`config.mk`:
```
export PLATFORM = ihp-sg13g2
export DESIGN_NAME = fifo_rr_arbiter
export DESIGN_NICKNAME = d
export VERILOG_FILES = /design/src/rtl/fifo_rr_arbiter_pkg.sv /design/src/rtl/fifo_rr_arbiter_rr_pick.sv /design/src/rtl/fifo_rr_arbiter.sv
export SDC_FILE = /design/constraint.sdc
export NUM_CORES = 1
export LEC_CHECK = 0
export BUFFER_PORTS_ARGS = -buffer_cell sg13g2_buf_2
export CORE_UTILIZATION = 30
export DETAILED_ROUTE_END_ITERATION = 10
export MAX_ROUTING_LAYER = Metal4
export PLACE_DENSITY = 0.49
export SLEW_MARGIN = 20
export SYNTH_ARGS = -nofsm -noshare
export SYNTH_HDL_FRONTEND = slang
export SYNTH_SLANG_ARGS = --single-unit
```
`constraint.sdc`:
```
create_clock -name i_clk -period 3 [get_ports i_clk]
set_clock_uncertainty 0.05 [all_clocks]
set_input_delay 0.3 -clock i_clk [delete_from_list [all_inputs] [get_ports i_clk]]
set_output_delay 0.3 -clock i_clk [all_outputs]
set_load 0.1 [all_outputs]
```
`src/rtl/fifo_rr_arbiter_pkg.sv`:
```
// Shared types and helpers for the fifo round-robin drain arbiter.
package arb_pkg;

  // Output-register occupancy: IDLE = empty, HOLD = a word is presented.
  typedef enum logic {
    IDLE = 1'b0,
    HOLD = 1'b1
  } arb_state_e;

  // Successor of idx in a ring of n entries.
  function automatic int rr_next(input int idx, input int n);
    return (idx + 1) % n;
  endfunction

endpackage

```
`src/rtl/fifo_rr_arbiter_rr_pick.sv`:
```
// Combinational round-robin priority encoder: picks the first requester
// strictly after i_last, wrapping around the ring.
module rr_pick
  import arb_pkg::*;
#(
  parameter int NUM_REQ = 4,
  parameter int IDX_W   = $clog2(NUM_REQ)
) (
  input  logic [NUM_REQ-1:0] i_req,
  input  logic [IDX_W-1:0]   i_last,
  output logic [NUM_REQ-1:0] o_gnt_onehot,
  output logic [IDX_W-1:0]   o_gnt_idx,
  output logic               o_gnt_any
);

  // One extra bit so start+offset never wraps before the modulo reduction,
  // which keeps non-power-of-2 rings correct.
  localparam logic [IDX_W:0] N_W = (IDX_W + 1)'(NUM_REQ);

  logic [IDX_W:0] w_start;
  logic [IDX_W:0] w_cand;

  assign w_start = (IDX_W + 1)'(rr_next(int'(i_last), NUM_REQ));

  // Scan the ring from the slot after the last grant; first hit wins.
  always_comb begin
    // NOTE: every output gets a default before the loop so no path leaves a
    // value unassigned (no latch); blocking '=' is correct in combinational code.
    o_gnt_onehot = '0;
    o_gnt_idx    = '0;
    o_gnt_any    = 1'b0;
    w_cand       = '0;
    for (int k = 0; k < NUM_REQ; k++) begin
      w_cand = w_start + (IDX_W + 1)'(k);
      if (w_cand >= N_W) w_cand = w_cand - N_W;
      if (!o_gnt_any && i_req[w_cand[IDX_W-1:0]]) begin
        o_gnt_onehot[w_cand[IDX_W-1:0]] = 1'b1;
        o_gnt_idx                       = w_cand[IDX_W-1:0];
        o_gnt_any                       = 1'b1;
      end
    end
  end

endmodule

```
`src/rtl/fifo_rr_arbiter.sv`:
```
// Drain stage for a bank of fifos: round-robin pops one non-empty fifo per
// cycle into a 1-deep output register presented on a valid/ready port.
module fifo_rr_arbiter
  import arb_pkg::*;
#(
  parameter int NUM_REQ    = 4,
  parameter int DATA_WIDTH = 4,
  parameter int IDX_W      = $clog2(NUM_REQ)
) (
  input  logic                          i_clk,
  input  logic                          i_rst,
  input  logic [NUM_REQ-1:0]            i_fifo_empty,
  input  logic [NUM_REQ*DATA_WIDTH-1:0] i_fifo_dout,
  output logic [NUM_REQ-1:0]            o_fifo_pop,
  output logic                          o_out_valid,
  input  logic                          i_out_ready,
  output logic [DATA_WIDTH-1:0]         o_out_data,
  output logic [IDX_W-1:0]              o_out_src
);

  arb_state_e            r_state;
  arb_state_e            w_state_next;
  logic [DATA_WIDTH-1:0] r_out_data;
  logic [IDX_W-1:0]      r_out_src;
  logic [IDX_W-1:0]      r_last_grant;

  logic                  w_can_load;
  logic                  w_handshake;
  logic [NUM_REQ-1:0]    w_req;
  logic [NUM_REQ-1:0]    w_gnt_onehot;
  logic [IDX_W-1:0]      w_gnt_idx;
  logic                  w_gnt_any;
  logic                  w_grant;

  // The output register can take a word when it is empty or draining now.
  assign w_can_load  = (r_state == IDLE) || i_out_ready;
  assign w_handshake = (r_state == HOLD) && i_out_ready;
  assign w_req       = w_can_load ? ~i_fifo_empty : '0;

  rr_pick #(
    .NUM_REQ (NUM_REQ),
    .IDX_W   (IDX_W)
  ) u_rr_pick (
    .i_req        (w_req),
    .i_last       (r_last_grant),
    .o_gnt_onehot (w_gnt_onehot),
    .o_gnt_idx    (w_gnt_idx),
    .o_gnt_any    (w_gnt_any)
  );

  // Pops are suppressed while reset is held so no word is lost upstream.
  assign w_grant     = w_gnt_any && !i_rst;
  assign o_fifo_pop  = w_grant ? w_gnt_onehot : '0;
  assign o_out_valid = (r_state == HOLD);
  assign o_out_data  = r_out_data;
  assign o_out_src   = r_out_src;

  // State register: tracks whether the output register holds a word.
  always_ff @(posedge i_clk or posedge i_rst) begin
    // NOTE: sequential state uses non-blocking '<=' so all flops update
    // together from pre-edge values.
    if (i_rst) r_state <= IDLE;
    else       r_state <= w_state_next;
  end

  // Next-state logic: load keeps HOLD, a drain without refill returns to IDLE.
  always_comb begin
    w_state_next = r_state;
    unique case (r_state)
      IDLE: if (w_grant) w_state_next = HOLD;
      HOLD: if (w_handshake && !w_grant) w_state_next = IDLE;
      default: w_state_next = IDLE;
    endcase
  end

  // Capture the popped word, its source and the new round-robin pointer.
  always_ff @(posedge i_clk or posedge i_rst) begin
    if (i_rst) begin
      r_out_data   <= '0;
      r_out_src    <= '0;
      r_last_grant <= IDX_W'(NUM_REQ - 1);
    end else if (w_grant) begin
      r_out_data   <= i_fifo_dout[w_gnt_idx*DATA_WIDTH +: DATA_WIDTH];
      r_out_src    <= w_gnt_idx;
      r_last_grant <= w_gnt_idx;
    end
  end

endmodule

```
`ihp-sg13g2_excerpts/config.mk`:
```
# From ihp-sg13g2/config.mk (excerpt)
# The design's config.mk overrides what is set with ?=.
export DONT_USE_CELLS += \
sg13g2_lgcp_1 \
sg13g2_sighold \
sg13g2_slgcp_1 \
sg13g2_dfrbp_2
export IO_PLACER_V ?= Metal2
export IO_PLACER_H ?= Metal3
export MIN_ROUTING_LAYER    ?= Metal2
export MAX_ROUTING_LAYER    ?= Metal5
```
`ihp-sg13g2_excerpts/tech.lef`:
```
# From ihp-sg13g2/lef/sg13g2_tech.lef (excerpt)
LAYER Metal1
  TYPE ROUTING ;
  DIRECTION HORIZONTAL ;
  PITCH 0.42 ;
  WIDTH 0.16 ;
END Metal1
LAYER Metal2
  TYPE ROUTING ;
  DIRECTION VERTICAL ;
  PITCH 0.48 ;
  WIDTH 0.20 ;
END Metal2
LAYER Metal3
  TYPE ROUTING ;
  DIRECTION HORIZONTAL ;
  PITCH 0.42 ;
  WIDTH 0.20 ;
END Metal3
LAYER Metal4
  TYPE ROUTING ;
  DIRECTION VERTICAL ;
  PITCH 0.48 ;
  WIDTH 0.20 ;
END Metal4
LAYER Metal5
  TYPE ROUTING ;
  DIRECTION HORIZONTAL ;
  PITCH 0.42 ;
  WIDTH 0.20 ;
END Metal5
# From ihp-sg13g2/lef/sg13g2_stdcell.lef (excerpt)
SITE CoreSite
  CLASS CORE ;
  SIZE 0.48 BY 3.78 ;
END CoreSite
```
`ihp-sg13g2_excerpts/setRC.tcl`:
```
# From ihp-sg13g2/setRC.tcl (excerpt)
# Resistance in kohm and capacitance in pF, per um of wire. Final timing uses extracted values instead.
set_layer_rc -layer Metal2 -resistance 2.53519E-03 -capacitance 1.69121E-04
set_layer_rc -layer Metal3 -resistance 1.54329E-03 -capacitance 1.82832E-04
set_layer_rc -layer Metal4 -resistance 6.31424E-04 -capacitance 1.66454E-04
set_layer_rc -layer Metal5 -resistance 6.84051E-04 -capacitance 8.57431E-05
set_wire_rc -signal -resistance 2.07259E-03 -capacitance 1.73072E-04
set_wire_rc -clock -resistance 2.48603E-03 -capacitance 1.44812E-04
```
`ihp-sg13g2_excerpts/cells.lib`:
```
/* An excerpt, not the whole library; the values are those that the flow read. Cells: for some kinds
   of gate, the type with the most instances after synthesis of the first run. Some cells of the
   worst setup path after synthesis of the first run are included. Delay tables are given for some
   arcs of that path. Where several tables fit an arc's edges, the slowest sets its delay; tables
   that set no delay on this path are left out. Further tables are examples, with their first few
   index points only. Everything else is left out. */
/* ihp-sg13g2/lib/sg13g2_stdcell_typ_1p20V_25C.lib */
library (sg13g2_stdcell_typ_1p20V_25C) {
  delay_model : table_lookup;
  capacitive_load_unit (1,pf);
  leakage_power_unit : "1pW";
  time_unit : "1ns";
  voltage_unit : "1V";
  nom_temperature : 25;
  nom_voltage : 1.2;
  operating_conditions (sg13g2_stdcell_typ_1p20V_25C) {
    process : 1;
    temperature : 25;
    voltage : 1.2;
  }
  lu_table_template (TIMING_DELAY_7x7ds1) {
    variable_1 : input_net_transition;
    variable_2 : total_output_net_capacitance;
  }
  power_lut_template (passive_POWER_7x1ds1) {
    variable_1 : input_transition_time;
  }
  cell (sg13g2_a21oi_1) {
    area : 9.072;
    cell_leakage_power : 114.477;
    pin (Y) {
      direction : "output";
      function : "!((A1*A2)+B1)";
    }
    pin (A1) {
      direction : "input";
      capacitance : 0.00301392;
    }
    pin (A2) {
      direction : "input";
      capacitance : 0.00304949;
    }
    pin (B1) {
      direction : "input";
      capacitance : 0.00287829;
    }
  }
  cell (sg13g2_a22oi_1) {
    area : 10.8486;
    pin (Y) {
      direction : "output";
      function : "!((A1*A2)+(B1*B2))";
      timing () {
        related_pin : "A2";
        timing_sense : negative_unate;
        timing_type : combinational;
        when : "(A1 * B1)";
        cell_fall (TIMING_DELAY_7x7ds1) {
          index_1 ("0.0186, 0.0966, 0.174, 0.3294, 0.6408, 1.263, 2.5074");
          index_2 ("0.001, 0.0234, 0.039, 0.0648, 0.108, 0.18, 0.3");
          values ( \
            "0.0483823, 0.143352, 0.207556, 0.313234, 0.489833, 0.783476, 1.27286", \
            "0.0785711, 0.180684, 0.24529, 0.35105, 0.527692, 0.821877, 1.31111", \
            "0.0991092, 0.213344, 0.280313, 0.387183, 0.563914, 0.857796, 1.34772", \
            "0.128457, 0.267354, 0.341973, 0.455268, 0.635353, 0.929886, 1.41931", \
            "0.169431, 0.35269, 0.443231, 0.572798, 0.768603, 1.07312, 1.56514", \
            "0.22376, 0.479604, 0.596449, 0.759849, 0.99071, 1.33081, 1.84813", \
            "0.296955, 0.653392, 0.818748, 1.03711, 1.3335, 1.7479, 2.33821" \
          );
        }
      }
    }
    pin (A1) {
      direction : "input";
      capacitance : 0.00310361;
    }
    pin (A2) {
      direction : "input";
      capacitance : 0.00309569;
    }
    pin (B1) {
      direction : "input";
      capacitance : 0.00303787;
    }
    pin (B2) {
      direction : "input";
      capacitance : 0.00301539;
    }
  }
  cell (sg13g2_and4_2) {
    area : 16.3296;
    pin (X) {
      direction : "output";
      function : "(A*B*C*D)";
      timing () {
        related_pin : "D";
        timing_sense : positive_unate;
        timing_type : combinational;
        cell_rise (TIMING_DELAY_7x7ds1) {
          index_1 ("0.0186, 0.0966, 0.174, 0.3294, 0.6408, 1.263, 2.5074");
          index_2 ("0.001, 0.0468, 0.078, 0.1296, 0.216, 0.36, 0.6");
          values ( \
            "0.16799, 0.266941, 0.314442, 0.387928, 0.509749, 0.708489, 1.0411", \
            "0.1966, 0.295924, 0.343739, 0.417784, 0.538429, 0.738523, 1.07079", \
            "0.218312, 0.318436, 0.366087, 0.440165, 0.56105, 0.760889, 1.09361", \
            "0.252832, 0.35552, 0.403629, 0.478143, 0.599036, 0.798832, 1.13134", \
            "0.306838, 0.415002, 0.4644, 0.538597, 0.659594, 0.859599, 1.19227", \
            "0.383453, 0.502926, 0.553567, 0.629666, 0.751062, 0.950741, 1.28347", \
            "0.485595, 0.62629, 0.683185, 0.76286, 0.88849, 1.08699, 1.41888" \
          );
        }
      }
    }
    pin (A) {
      direction : "input";
      capacitance : 0.00237367;
    }
    pin (B) {
      direction : "input";
      capacitance : 0.00249258;
    }
    pin (C) {
      direction : "input";
      capacitance : 0.00249039;
    }
    pin (D) {
      direction : "input";
      capacitance : 0.0024971;
    }
  }
  cell (sg13g2_dfrbpq_1) {
    area : 48.9888;
    cell_leakage_power : 510.516;
    pin (Q) {
      direction : "output";
      function : "IQ";
    }
    pin (CLK) {
      direction : "input";
      capacitance : 0.00276968;
      internal_power () {
        rise_power (passive_POWER_7x1ds1) {
          index_1 ("0.0186, 0.0966, 0.174");
          values ( \
            "0.0110468, 0.0106605, 0.0106869" \
          );
        }
      }
    }
    pin (D) {
      direction : "input";
      capacitance : 0.00141962;
    }
    pin (RESET_B) {
      direction : "input";
      capacitance : 0.00508666;
    }
    ff (IQ,IQN) {
      clear : "RESET_B'";
      clocked_on : "CLK";
      next_state : "D";
    }
  }
  cell (sg13g2_inv_1) {
    area : 5.4432;
    cell_leakage_power : 63.0032;
    pin (Y) {
      direction : "output";
      function : "!(A)";
    }
    pin (A) {
      direction : "input";
      capacitance : 0.00286745;
    }
  }
  cell (sg13g2_mux2_1) {
    area : 18.144;
    cell_leakage_power : 246.339;
    pin (X) {
      direction : "output";
      function : "(!S*A0)+(S*A1)";
    }
    pin (A0) {
      direction : "input";
      capacitance : 0.00278055;
    }
    pin (A1) {
      direction : "input";
      capacitance : 0.00288461;
    }
    pin (S) {
      direction : "input";
      capacitance : 0.00505031;
    }
  }
  cell (sg13g2_o21ai_1) {
    area : 9.072;
    cell_leakage_power : 126.64;
    pin (Y) {
      direction : "output";
      function : "!((A1+A2)*B1)";
      timing () {
        related_pin : "A2";
        timing_sense : negative_unate;
        timing_type : combinational;
        cell_rise (TIMING_DELAY_7x7ds1) {
          index_1 ("0.0186, 0.0966, 0.174, 0.3294, 0.6408, 1.263, 2.5074");
          index_2 ("0.001, 0.0234, 0.039, 0.0648, 0.108, 0.18, 0.3");
          values ( \
            "0.0584838, 0.216364, 0.323736, 0.501108, 0.797254, 1.29094, 2.11355", \
            "0.0878974, 0.251992, 0.359716, 0.537206, 0.834034, 1.32767, 2.1505", \
            "0.108542, 0.286795, 0.394957, 0.572486, 0.869307, 1.3633, 2.186", \
            "0.138326, 0.351492, 0.466028, 0.646014, 0.942668, 1.43697, 2.25916", \
            "0.182284, 0.454787, 0.590403, 0.787454, 1.09313, 1.58775, 2.4096", \
            "0.246029, 0.602823, 0.773941, 1.01491, 1.36082, 1.8818, 2.7062", \
            "0.341258, 0.812032, 1.03885, 1.34698, 1.78162, 2.39048, 3.28783" \
          );
        }
      }
    }
    pin (A1) {
      direction : "input";
      capacitance : 0.00337155;
    }
    pin (A2) {
      direction : "input";
      capacitance : 0.0033406;
    }
    pin (B1) {
      direction : "input";
      capacitance : 0.00320963;
    }
  }
}
```
Use of the excerpt's cells after synthesis of the first run
{ "synth_cells_by_type": {"columns": ["cell", "n", "area_um2"], "rows": [
  ["o21ai_1", 13, 117.9],
  ["inv_1", 12, 65.3],
  ["dfrbpq_1", 9, 440.9],
  ["mux2_1", 9, 163.3],
  ["a21oi_1", 9, 81.6],
  ["a22oi_1", 8, 86.8],
  ["and4_2", 1, 16.3],
  ["types not in the excerpt (20)", 56, 555.2],
  ["total", 117, 1527.4]
]} }

Slew, load and delay along the worst setup path after synthesis of the first run
OpenSTA, ideal clock, no wires.
{ "synth_path_start": {"path_kind": "reg2out", "launch_clock_arrival_ns": 0.0000} }
{ "synth_path_arcs": {"columns": ["cell", "pins", "edges", "input_transition_ns", "fanout", "load_cap_pF", "cell_delay_ns", "t_out_ns"], "rows": [
  ["dfrbpq_1", "CLK to Q", "rise to rise", 0.0000, 3, 0.1059, 0.4413, 0.4413],
  ["nor2b_2", "B_N to Y", "rise to rise", 0.4337, 7, 0.0201, 0.2543, 0.6956],
  ["or3_2", "A to X", "rise to rise", 0.1058, 4, 0.0112, 0.1386, 0.8342],
  ["and4_2", "D to X", "rise to rise", 0.0405, 4, 0.0122, 0.2003, 1.0345],
  ["a22oi_1", "A2 to Y", "rise to fall", 0.0600, 1, 0.0032, 0.0739, 1.1084],
  ["o21ai_1", "A2 to Y", "fall to rise", 0.0498, 1, 0.0023, 0.0795, 1.1880],
  ["nor2b_1", "B_N to Y", "rise to rise", 0.0663, 1, 0.1000, 0.6648, 1.8528]
]} }
{ "synth_capture": {"t_arrival_ns": 1.8528, "required_time_ns": 2.6500, "slack_ns": 0.7972} }

==> impl_metrics.toml, run 1 <==
[synthesis]
ys_seq_elements = 9
yosys-top-cells-count = "o21ai_1 (13), inv_1 (12), a21oi_1 (9), dfrbpq_1 (9), mux2_1 (9)"
synth_nets = 140
ys_types = 27
synthMuxAreaShare_pct = 10.69
synth_xor_area_share_pct = 0
synth_area_leaders = "dfrbpq_1 (29%), mux2_1 (11%), o21ai_1 (7.7%)"
synth_comb_area_leader = "simple AND/OR/NAND/NOR gates"
avgSynthCellArea_um2 = 13.06
synth_top_area_share_pct = 28.87
synth.most_common_cell = "o21ai_1"
syn_inst = 117
synth_area_um2 = 1528
yosysSeqAreaShare_pct = 28.87
synth-simple-area-share_pct = 27.08
synth_top_area_cell = "dfrbpq_1"
synth_compound_area_share_pct = 23.14
yosysWarnings = 1
ys.flop_type = "dfrbpq_1"

[floorplan]
start_util_pct = 31.61
die-width_um = 106.4
ioPinCount = 34
rows = 18
die_y_um = 106.4
taps = 0
core_area_um2 = 4834
dieArea_um2 = 11310

[global_route]
grt_pass1_wl_mm = 5.860
grt_overflow = 0
grt_start_max_net_pins = 9
grt_use_total_pct = 6.377
antenna_found_initial = 0
grt_pass1_vias = 981

[clock_network]
cts_tree = "built"
cts_setup_buffers = 0
insertion_delay_ns = 0.17
htreeDepth = 1
clkTransAtPathRegs_ns = 0.04
cts_resized = 0
ctsLongestPathBuffers = 2
cts.sinks = 9
clockRootBuffer = "buf_4"
cts_hold_buf = 0
cts_buffers = 3

[layout]
layout-drive-gt1-share_pct = 25.81
antenna_cells = 0
num-fill-cells = 339
area_delta_synth_final_pct = 21.14
fin_nets = 179

[worst_setup_path]
critPathRequiredTime_ns = 2.65
critPathTopFamily = "simple AND/OR/NAND/NOR gates"
critPathKind = "flop to output pin"
cp-start-kind = "flop"
cp_max_fo = 8
cp_num_buf_inv = 3
critPathMostFrequentCell = "buf_1"
max_stage_delay_ns = 0.24
cp_cell_sequence = "buf_1 > buf_1 > nor2b_1 > or4_1 > o21ai_1 > nor2_1 > nor3_2 > and2_1 > buf_2"
cp_slowest_cell = "dfrbpq_1"
worst_ep_arrival_time_ns = 1.74
crit_path_end_kind = "output pin"

[routing]
via_count = 930
drt-pass1-iter-count = 4
drc = 0
ant_nets = 0
routed_via_density = 6.000
wire_per_inst_um = 23.30
first_iter_violations = 90
drt-total-wl_mm = 3.611

[sta]
drv_fanout = 0
tightest_slew_ns = 0.3128
maxSlewViolCount = 0
final.min_clock_period_ns = 2.089
period_share_pct = 69.65
setup_viol = 0
grt_setup_unrepaired = "false"
fin_setup_tns_ns = 0
hold_viol_final = 0
fmax_mhz = 478.6
slew_headroom_pct = 87.52

[outcome]
status = "completed"

[placed_design]
numPortBuffers = 33
gp_congestion = 0.6455
dp_hpwl_mm = 2.932

[pwr]
power.density_nw_per_um2 = 412.2
power_uw = 762.8
p_leak_uw = 0.1916
vdd_drop_max_mv = 2.618

[flow_run]
maxCapViolCount = 0

[hold_path]
holdCritPathClass = "flop to flop"
## routing by layer
metal / track usage, % / part of all wire (%) / routed length (um) / vias up
Metal1: - / - / - / 497
Metal2: 11.98 / 55 / 1994 / 412
Metal3: 6.960 / 43 / 1545 / 21
Metal4: 0 / 2.0 / 71 / 0
Metal5: - / 0 / 0 / -
## worst min-delay path, delay by kind of cell (launching register included)
kind                   cells  cell delay, ns
buffers and inverters      1            0.03
AOI/OAI and AO/OA          1            0.05
DFF                        1            0.18
## final cells by class
type / instances / area (um2) / share of cell area [%]
clock buffers: 3 / 43.55 / 2.353
flip-flops and latches: 9 / 440.9 / 23.82
multi-input cells: 88 / 930.8 / 50.29
repair buffers: 42 / 364.7 / 19.71
inverters: 12 / 65.32 / 3.529
clock inverters: 1 / 5.443 / 0.2941
## path summary, 6_finish.rpt
path | startpoint | end | slack [ns] | cells after the start
worst max-delay path | r_last_grant[0] | o_fifo_pop[0] | 0.91 | 9
worst min-delay path | o_out_src[0] | o_out_src[0] | 0.24 | 2
max in group asynchronous | i_rst | o_out_src[1] | 2.29 | 3
min in group asynchronous | i_rst | o_out_valid | 0.36 | 2
worst max register to register | r_last_grant[0] | o_out_data[3] | 1.13 | 10
worst min register to register | o_out_src[0] | o_out_src[0] | 0.24 | 2
## sequential cells by signal (all words and copies together) (netlist names)
name	count
o_out_valid	1
o_out_src	2
o_out_data	4
r_last_grant	2
## stage by stage
step / setup WS, ns / instance area (um2) / util, % / cells / hold WS (ns)
floorplan: 0.7972 / 1528 / - / 117 / 0.4238
global placement: 1.078 / 1802 / 37.27 / 151 / 0.2321
detailed placement: 1.079 / 1802 / 37.27 / 151 / 0.2375
CTS: 0.9231 / 1851 / 38.29 / 155 / 0.2487
global route: 0.7704 / 1851 / 38.29 / 155 / 0.2636
finish: 0.9105 / 1851 / 38.29 / 155 / 0.2415
## report_power, final
part	internal, uW	total [uW]	switching, uW
Combinational	142	447	304
Sequential	226	249	23.3
Clock	37.7	66.5	28.7
Total	406	763	356
## layout by cell type, fill, tap and decap left out, types with 2 or more instances in the layout
| cell | instances |
|---|---|
| nand2_1 | 5 |
| buf_1 | 9 |
| nor4_1 | 3 |
| nand2b_1 | 4 |
| nand3_1 | 2 |
| a221oi_1 | 2 |
| buf_2 | 33 |
| o21ai_1 | 13 |
| or2_1 | 3 |
| a21oi_1 | 9 |
| a21o_1 | 3 |
| dfrbpq_1 | 9 |
| nand4_1 | 2 |
| inv_1 | 13 |
| nor2b_1 | 6 |
| nor2_1 | 8 |
| a22oi_1 | 8 |
| and2_1 | 5 |
| mux2_1 | 9 |
| buf_4 | 3 |
## cell families (layout without fill, tap and decap cells)
kind of cell	count (synthesis)	in the layout
AOI/OAI and AO/OA	35	35
buffers and inverters	20	58
and+or+nand+nor	44	44
DFF	9	9
muxes	9	9
Note: power is estimated with default switching activity, not from simulation.
==> run 2, diff against run 1 <==
- PLACE_DENSITY: 0.49 -> 0.51
- clock period: 3 -> 1.7 ns (I/O delays scaled with it)
==> impl_metrics.toml, run 2 (synthesis results as in run 1) <==
[layout]
antenna_cells = 0
final_util_pct = 43.28
final_common_cell = "buf_2"
fin_nets = 191
layout-drive-gt1-share_pct = 32.93
mostFrequentLayoutCells = "buf_2 (31), buf_1 (15), inv_1 (13), o21ai_1 (13)"
finalNonFillerCells = 167
area_delta_synth_final_pct = 36.94
design_area_um2 = 2092
largest_register_ffs = 4

[global_route]
antenna_found_initial = 0
grt_start_max_net_pins = 9
grt_pass1_vias = 1001
grt_pass1_wl_mm = 5.954
grt_use_total_pct = 6.665
grt_overflow = 0

[worst_setup_path]
r2r-end = "o_out_data[0]"
critPathRequiredTime_ns = 1.48
worst_ep_arrival_time_ns = 1.45
crit_path_end_kind = "output pin"
r2r_start = "r_last_grant[0]"
cp_cell_sequence = "buf_8 > and2_1 > or3_2 > and4_2 > a221oi_1 > buf_4 > and2_2 > buf_16"
cp_slowest_cell = "a221oi_1"
cp_max_fo = 7
rrSetupSlack_ns = 0.06
cp-start-kind = "flop"
critPathKind = "flop to output pin"
max_stage_delay_ns = 0.22
rr_worst_depth = 10

[clock_network]
htreeDepth = 1
cts_hold_buf = 0
clkTransAtPathRegs_ns = 0.04
cts_tree = "built"
cts.sinks = 9
cts_buffers = 3
clockRootBuffer = "buf_4"
insertion_delay_ns = 0.17
ctsLongestPathBuffers = 2

[placed_design]
dp_cells = 156
dp_hpwl_mm = 3.120
gp_congestion = 0.6685
place_area_um2 = 1923
numPortBuffers = 33

[routing]
drt-total-wl_mm = 3.918
wire_per_inst_um = 23.46
routed_via_density = 5.988
ant_nets = 0
via_count = 1000
drc = 0
drt-pass1-iter-count = 4
first_iter_violations = 46

[floorplan]
dieArea_um2 = 11310
rows = 18
core_area_um2 = 4834
die_y_um = 106.4
taps = 0
die-width_um = 106.4
start_util_pct = 31.61
ioPinCount = 34

[pwr]
p_seq_share_pct = 29.8
vdd_drop_max_mv = 4.624
power.density_nw_per_um2 = 711.6
internal_power_uw = 827.3
p_leak_uw = 0.1790
clkPwrFrac_pct = 7.8
swShare_pct = 44.41
power.net_switching_uw = 661.1
combPwrFrac_pct = 62.4

[sta]
tightest_slew_ns = 0.3114
fin_setup_tns_ns = 0
period_share_pct = 98.21
slew_headroom_pct = 87.58
final.min_clock_period_ns = 1.669
drv_fanout = 0
fmax_mhz = 599.0
maxSlewViolCount = 0
grt_setup_unrepaired = "true"
setup_viol = 0
hold_viol_final = 0

[flow_run]
maxCapViolCount = 0

[hold_path]
holdCritPathClass = "input port to async pin"

[outcome]
status = "completed"
==> run 2: cell count changes in the layout (fill, tap and decap cells not counted), sizes merged <==
cell,change
buf,+12
==> run 2: worst max-delay path by stage <==
stage               slack (ns)       endpoint  depth (start not counted)             from
global route             -0.07  o_fifo_pop[0]                          8  r_last_grant[0]
floorplan                 0.06  o_fifo_pop[0]                          6      o_out_valid
finish                    0.03  o_fifo_pop[0]                          8  r_last_grant[0]
global placement          0.13  o_fifo_pop[0]                          8  r_last_grant[1]
CTS                       0.02  o_fifo_pop[0]                          8  r_last_grant[0]
detailed placement        0.11  o_out_data[0]                          9  r_last_grant[0]
==> run 2: final cells by class <==
type	instances	area, um2
Clock buffer	3	43.55
Sequential cell	9	446.3
Fill cell	334	2742
Inverter	12	65.32
Timing Repair Buffer	54	573.4
Clock inverter	1	5.443
Multi-Input combinational cell	88	958.0
==> run 2: worst max-delay path: cells and delay by family, from the launching register on <==
family / cells / cell delay (ns)
AND/OR/NAND/NOR: 4 / 0.50
flip-flops: 1 / 0.21
buffers and inverters: 3 / 0.34
AO/OA/AOI/OAI: 1 / 0.22
==> run 2: stage by stage <==
stage	power (uW)	hold WS [ns]	setup slack, ns
after global routing	1570	0.1825	-0.07253
after detailed placement	1303	0.2365	0.1069
after CTS	1452	0.1797	0.02336
after global placement	1296	0.2317	0.1317
after floorplan	1096	0.2939	0.06009
final	1489	0.1827	0.03051
==> run 2: what timing repair did <==
item | CTS | global route
pin swaps | 0 | 4
setup buffers | 1 | 6
gates resized for setup | 5 | 6
endpoints found under the setup margin | 2 | 8
==> run 2: power groups by stage <==
| stage | clock [uW] | combinational [uW] | sequential [uW] |
|---|---|---|---|
| final | 116 | 929 | 444 |
| after global routing | 129 | 988 | 453 |
| after CTS | 120 | 888 | 445 |
| after detailed placement | 0 | 863 | 440 |
| after global placement | 0 | 854 | 442 |
| after floorplan | 0 | 440 | 655 |
==> run 2: metal layers <==
metal	vias up	wire, um	global-route usage [%]
Metal1	518	-	-
Metal2	444	2086	11.64
Metal3	38	1708	7.912
Metal4	0	123	0.04342
Metal5	-	0	-
==> run 3, diff against run 2 <==
- CORE_AREA: default -> 18 18 81 84
- CORE_UTILIZATION: 30 -> default
- DIE_AREA: default -> 0 0 99 102
- PLACE_DENSITY: 0.51 -> 0.64
- clock period: 1.7 -> 1.4 ns (I/O delays scaled with it)
==> impl_metrics.toml, run 3 (synthesis results as in run 1) <==
[worst_setup_path]
critPathTopFamily = "simple AND/OR/NAND/NOR gates"
cp_slowest_cell = "dfrbpq_2"
cp-start-kind = "flop"
cp_num_buf_inv = 2
worst_ep_arrival_time_ns = 1.37
r2r-end = "o_out_data[2]"
rrSetupSlack_ns = -0.09
cp_cell_sequence = "nor2b_2 > or3_2 > and4_2 > buf_2 > a21oi_2 > o21ai_1 > nor2b_2 > buf_16"
rr_worst_depth = 11
max_stage_delay_ns = 0.20
critPathMostFrequentCell = "nor2b_2"
r2r_start = "r_last_grant[0]"
crit_path_end_kind = "output pin"
cp_num_cells = 8
critPathRequiredTime_ns = 1.21
critPathKind = "flop to output pin"
cp_max_fo = 5

[sta]
worst_slack_ns = -0.1629
slew_headroom_pct = 91.29
period_share_pct = 111.6
hold_viol_final = 0
drv_fanout = 0
maxSlewViolCount = 0
fmax_mhz = 639.8
final.min_clock_period_ns = 1.563
tightest_slew_ns = 0.2184
grt_setup_unrepaired = "true"
setup_viol = 8

[clock_network]
cts_buffers = 3
ctsLongestPathBuffers = 2
cts_tree = "built"
cts.sinks = 9
clkTransAtPathRegs_ns = 0.06
htreeDepth = 1
clockRootBuffer = "buf_2"
cts_hold_buf = 0
insertion_delay_ns = 0.16

[routing]
first_iter_violations = 130
wire_per_inst_um = 21.23
drc = 0
routed_via_density = 5.630
drt-total-wl_mm = 3.907
drt-pass1-iter-count = 4
ant_nets = 0
via_count = 1036

[layout]
num-fill-cells = 244
final_util_pct = 57.19
mostFrequentLayoutCells = "buf_2 (42), buf_1 (26), inv_1 (13), o21ai_1 (13), mux2_1 (9)"
largest_register_ffs = 4
finalNonFillerCells = 184
fin_nets = 208
layout-drive-gt1-share_pct = 36.41
final_common_cell = "buf_2"
area_delta_synth_final_pct = 50.12
antenna_cells = 0

[placed_design]
dp_cells = 174
gp_congestion = 0.6629
dp_hpwl_mm = 3.170
numPortBuffers = 33

[global_route]
grt_start_max_net_pins = 9
grt_pass1_vias = 996
grt_overflow = 0
grt_use_total_pct = 7.804
grt_pass1_wl_mm = 6.393
antenna_found_initial = 0

[hold_path]
min_to = "o_out_data[0]"
min-delay-start = "i_fifo_dout[8]"
hold_depth = 4
holdCritPathClass = "input port to flop"

[floorplan]
die-width_um = 99
dieArea_um2 = 10100
rows = 17
core_area_um2 = 4010
ioPinCount = 34
die_y_um = 102
start_util_pct = 38.10
taps = 0

[pwr]
p_leak_uw = 0.1210
power.density_nw_per_um2 = 805.0
vdd_drop_max_mv = 7.847

[outcome]
violations = "setup timing"
status = "finished, violations left"

[flow_run]
maxCapViolCount = 0
==> run 3: worst max path at each step <==
| stage | start | to | slack, ns |
|---|---|---|---|
| after floorplan | o_out_valid | o_fifo_pop[3] | -0.17 |
| after global placement | r_last_grant[0] | o_fifo_pop[2] | -0.06 |
| after detailed placement | r_last_grant[0] | o_out_data[2] | -0.08 |
| after CTS | r_last_grant[0] | o_fifo_pop[2] | -0.15 |
| after global routing | r_last_grant[0] | o_fifo_pop[2] | -0.26 |
| final | o_out_valid | o_fifo_pop[2] | -0.16 |
==> run 3: cell type report <==
class,count,area (um2),area share (%)
Timing Repair Buffer,71,762.0,33.23
Clock buffer,3,27.22,1.187
Inverter,12,65.32,2.848
Clock inverter,1,5.443,0.2373
Sequential cell,9,446.3,19.46
Multi-Input combinational cell,88,987.0,43.04
==> run 3: repair_timing <==
| item | CTS | global route |
|---|---|---|
| gates cloned | 0 | 0 |
| setup buffers | 3 | 5 |
| setup endpoints to repair | 8 | 11 |
| pin swaps | 9 | 4 |
| resized for setup | 14 | 6 |
==> run 3: worst register-to-register path: stages (launching register included) <==
cell      delay, ns
dfrbpq_2       0.22
buf_2          0.09
and2_2         0.12
a22oi_1        0.06
and4_2         0.11
a221oi_1       0.14
buf_2          0.12
buf_2          0.08
buf_8          0.08
mux2_1         0.16
a22oi_1        0.08
o21ai_1        0.06
==> run 3: stage by stage <==
step	total power [uW]	setup WS [ns]	cell area (um2)	hold WS [ns]	setup TNS (ns)
after global placement	1661	-0.06142	2150	0.2288	-0.2203
after detailed placement	1674	-0.08231	2150	0.2324	-0.3882
after floorplan	1332	-0.1691	1542	0.2639	-0.8138
after CTS	1814	-0.1521	2248	0.2000	-0.5321
final	1846	-0.1629	2293	0.1984	-0.8296
after global routing	1957	-0.2598	2293	0.2083	-1.700
==> run 3: report_power, final <==
group          total [uW]  internal [uW]  switching, uW
logic                1210            496            716
clock network        98.9           44.6           54.2
registers             535            489           46.6
total                1850           1030            817
==> run 3: routing by layer <==
| metal | share of wire [%] | up-vias | wire, um | track usage (%) |
|---|---|---|---|---|
| Metal5 | 0 | - | 0 | - |
| Metal4 | 5.2 | 0 | 204 | 0.2351 |
| Metal2 | 56 | 447 | 2196 | 16.55 |
| Metal1 | - | 551 | - | - |
| Metal3 | 39 | 38 | 1506 | 6.875 |
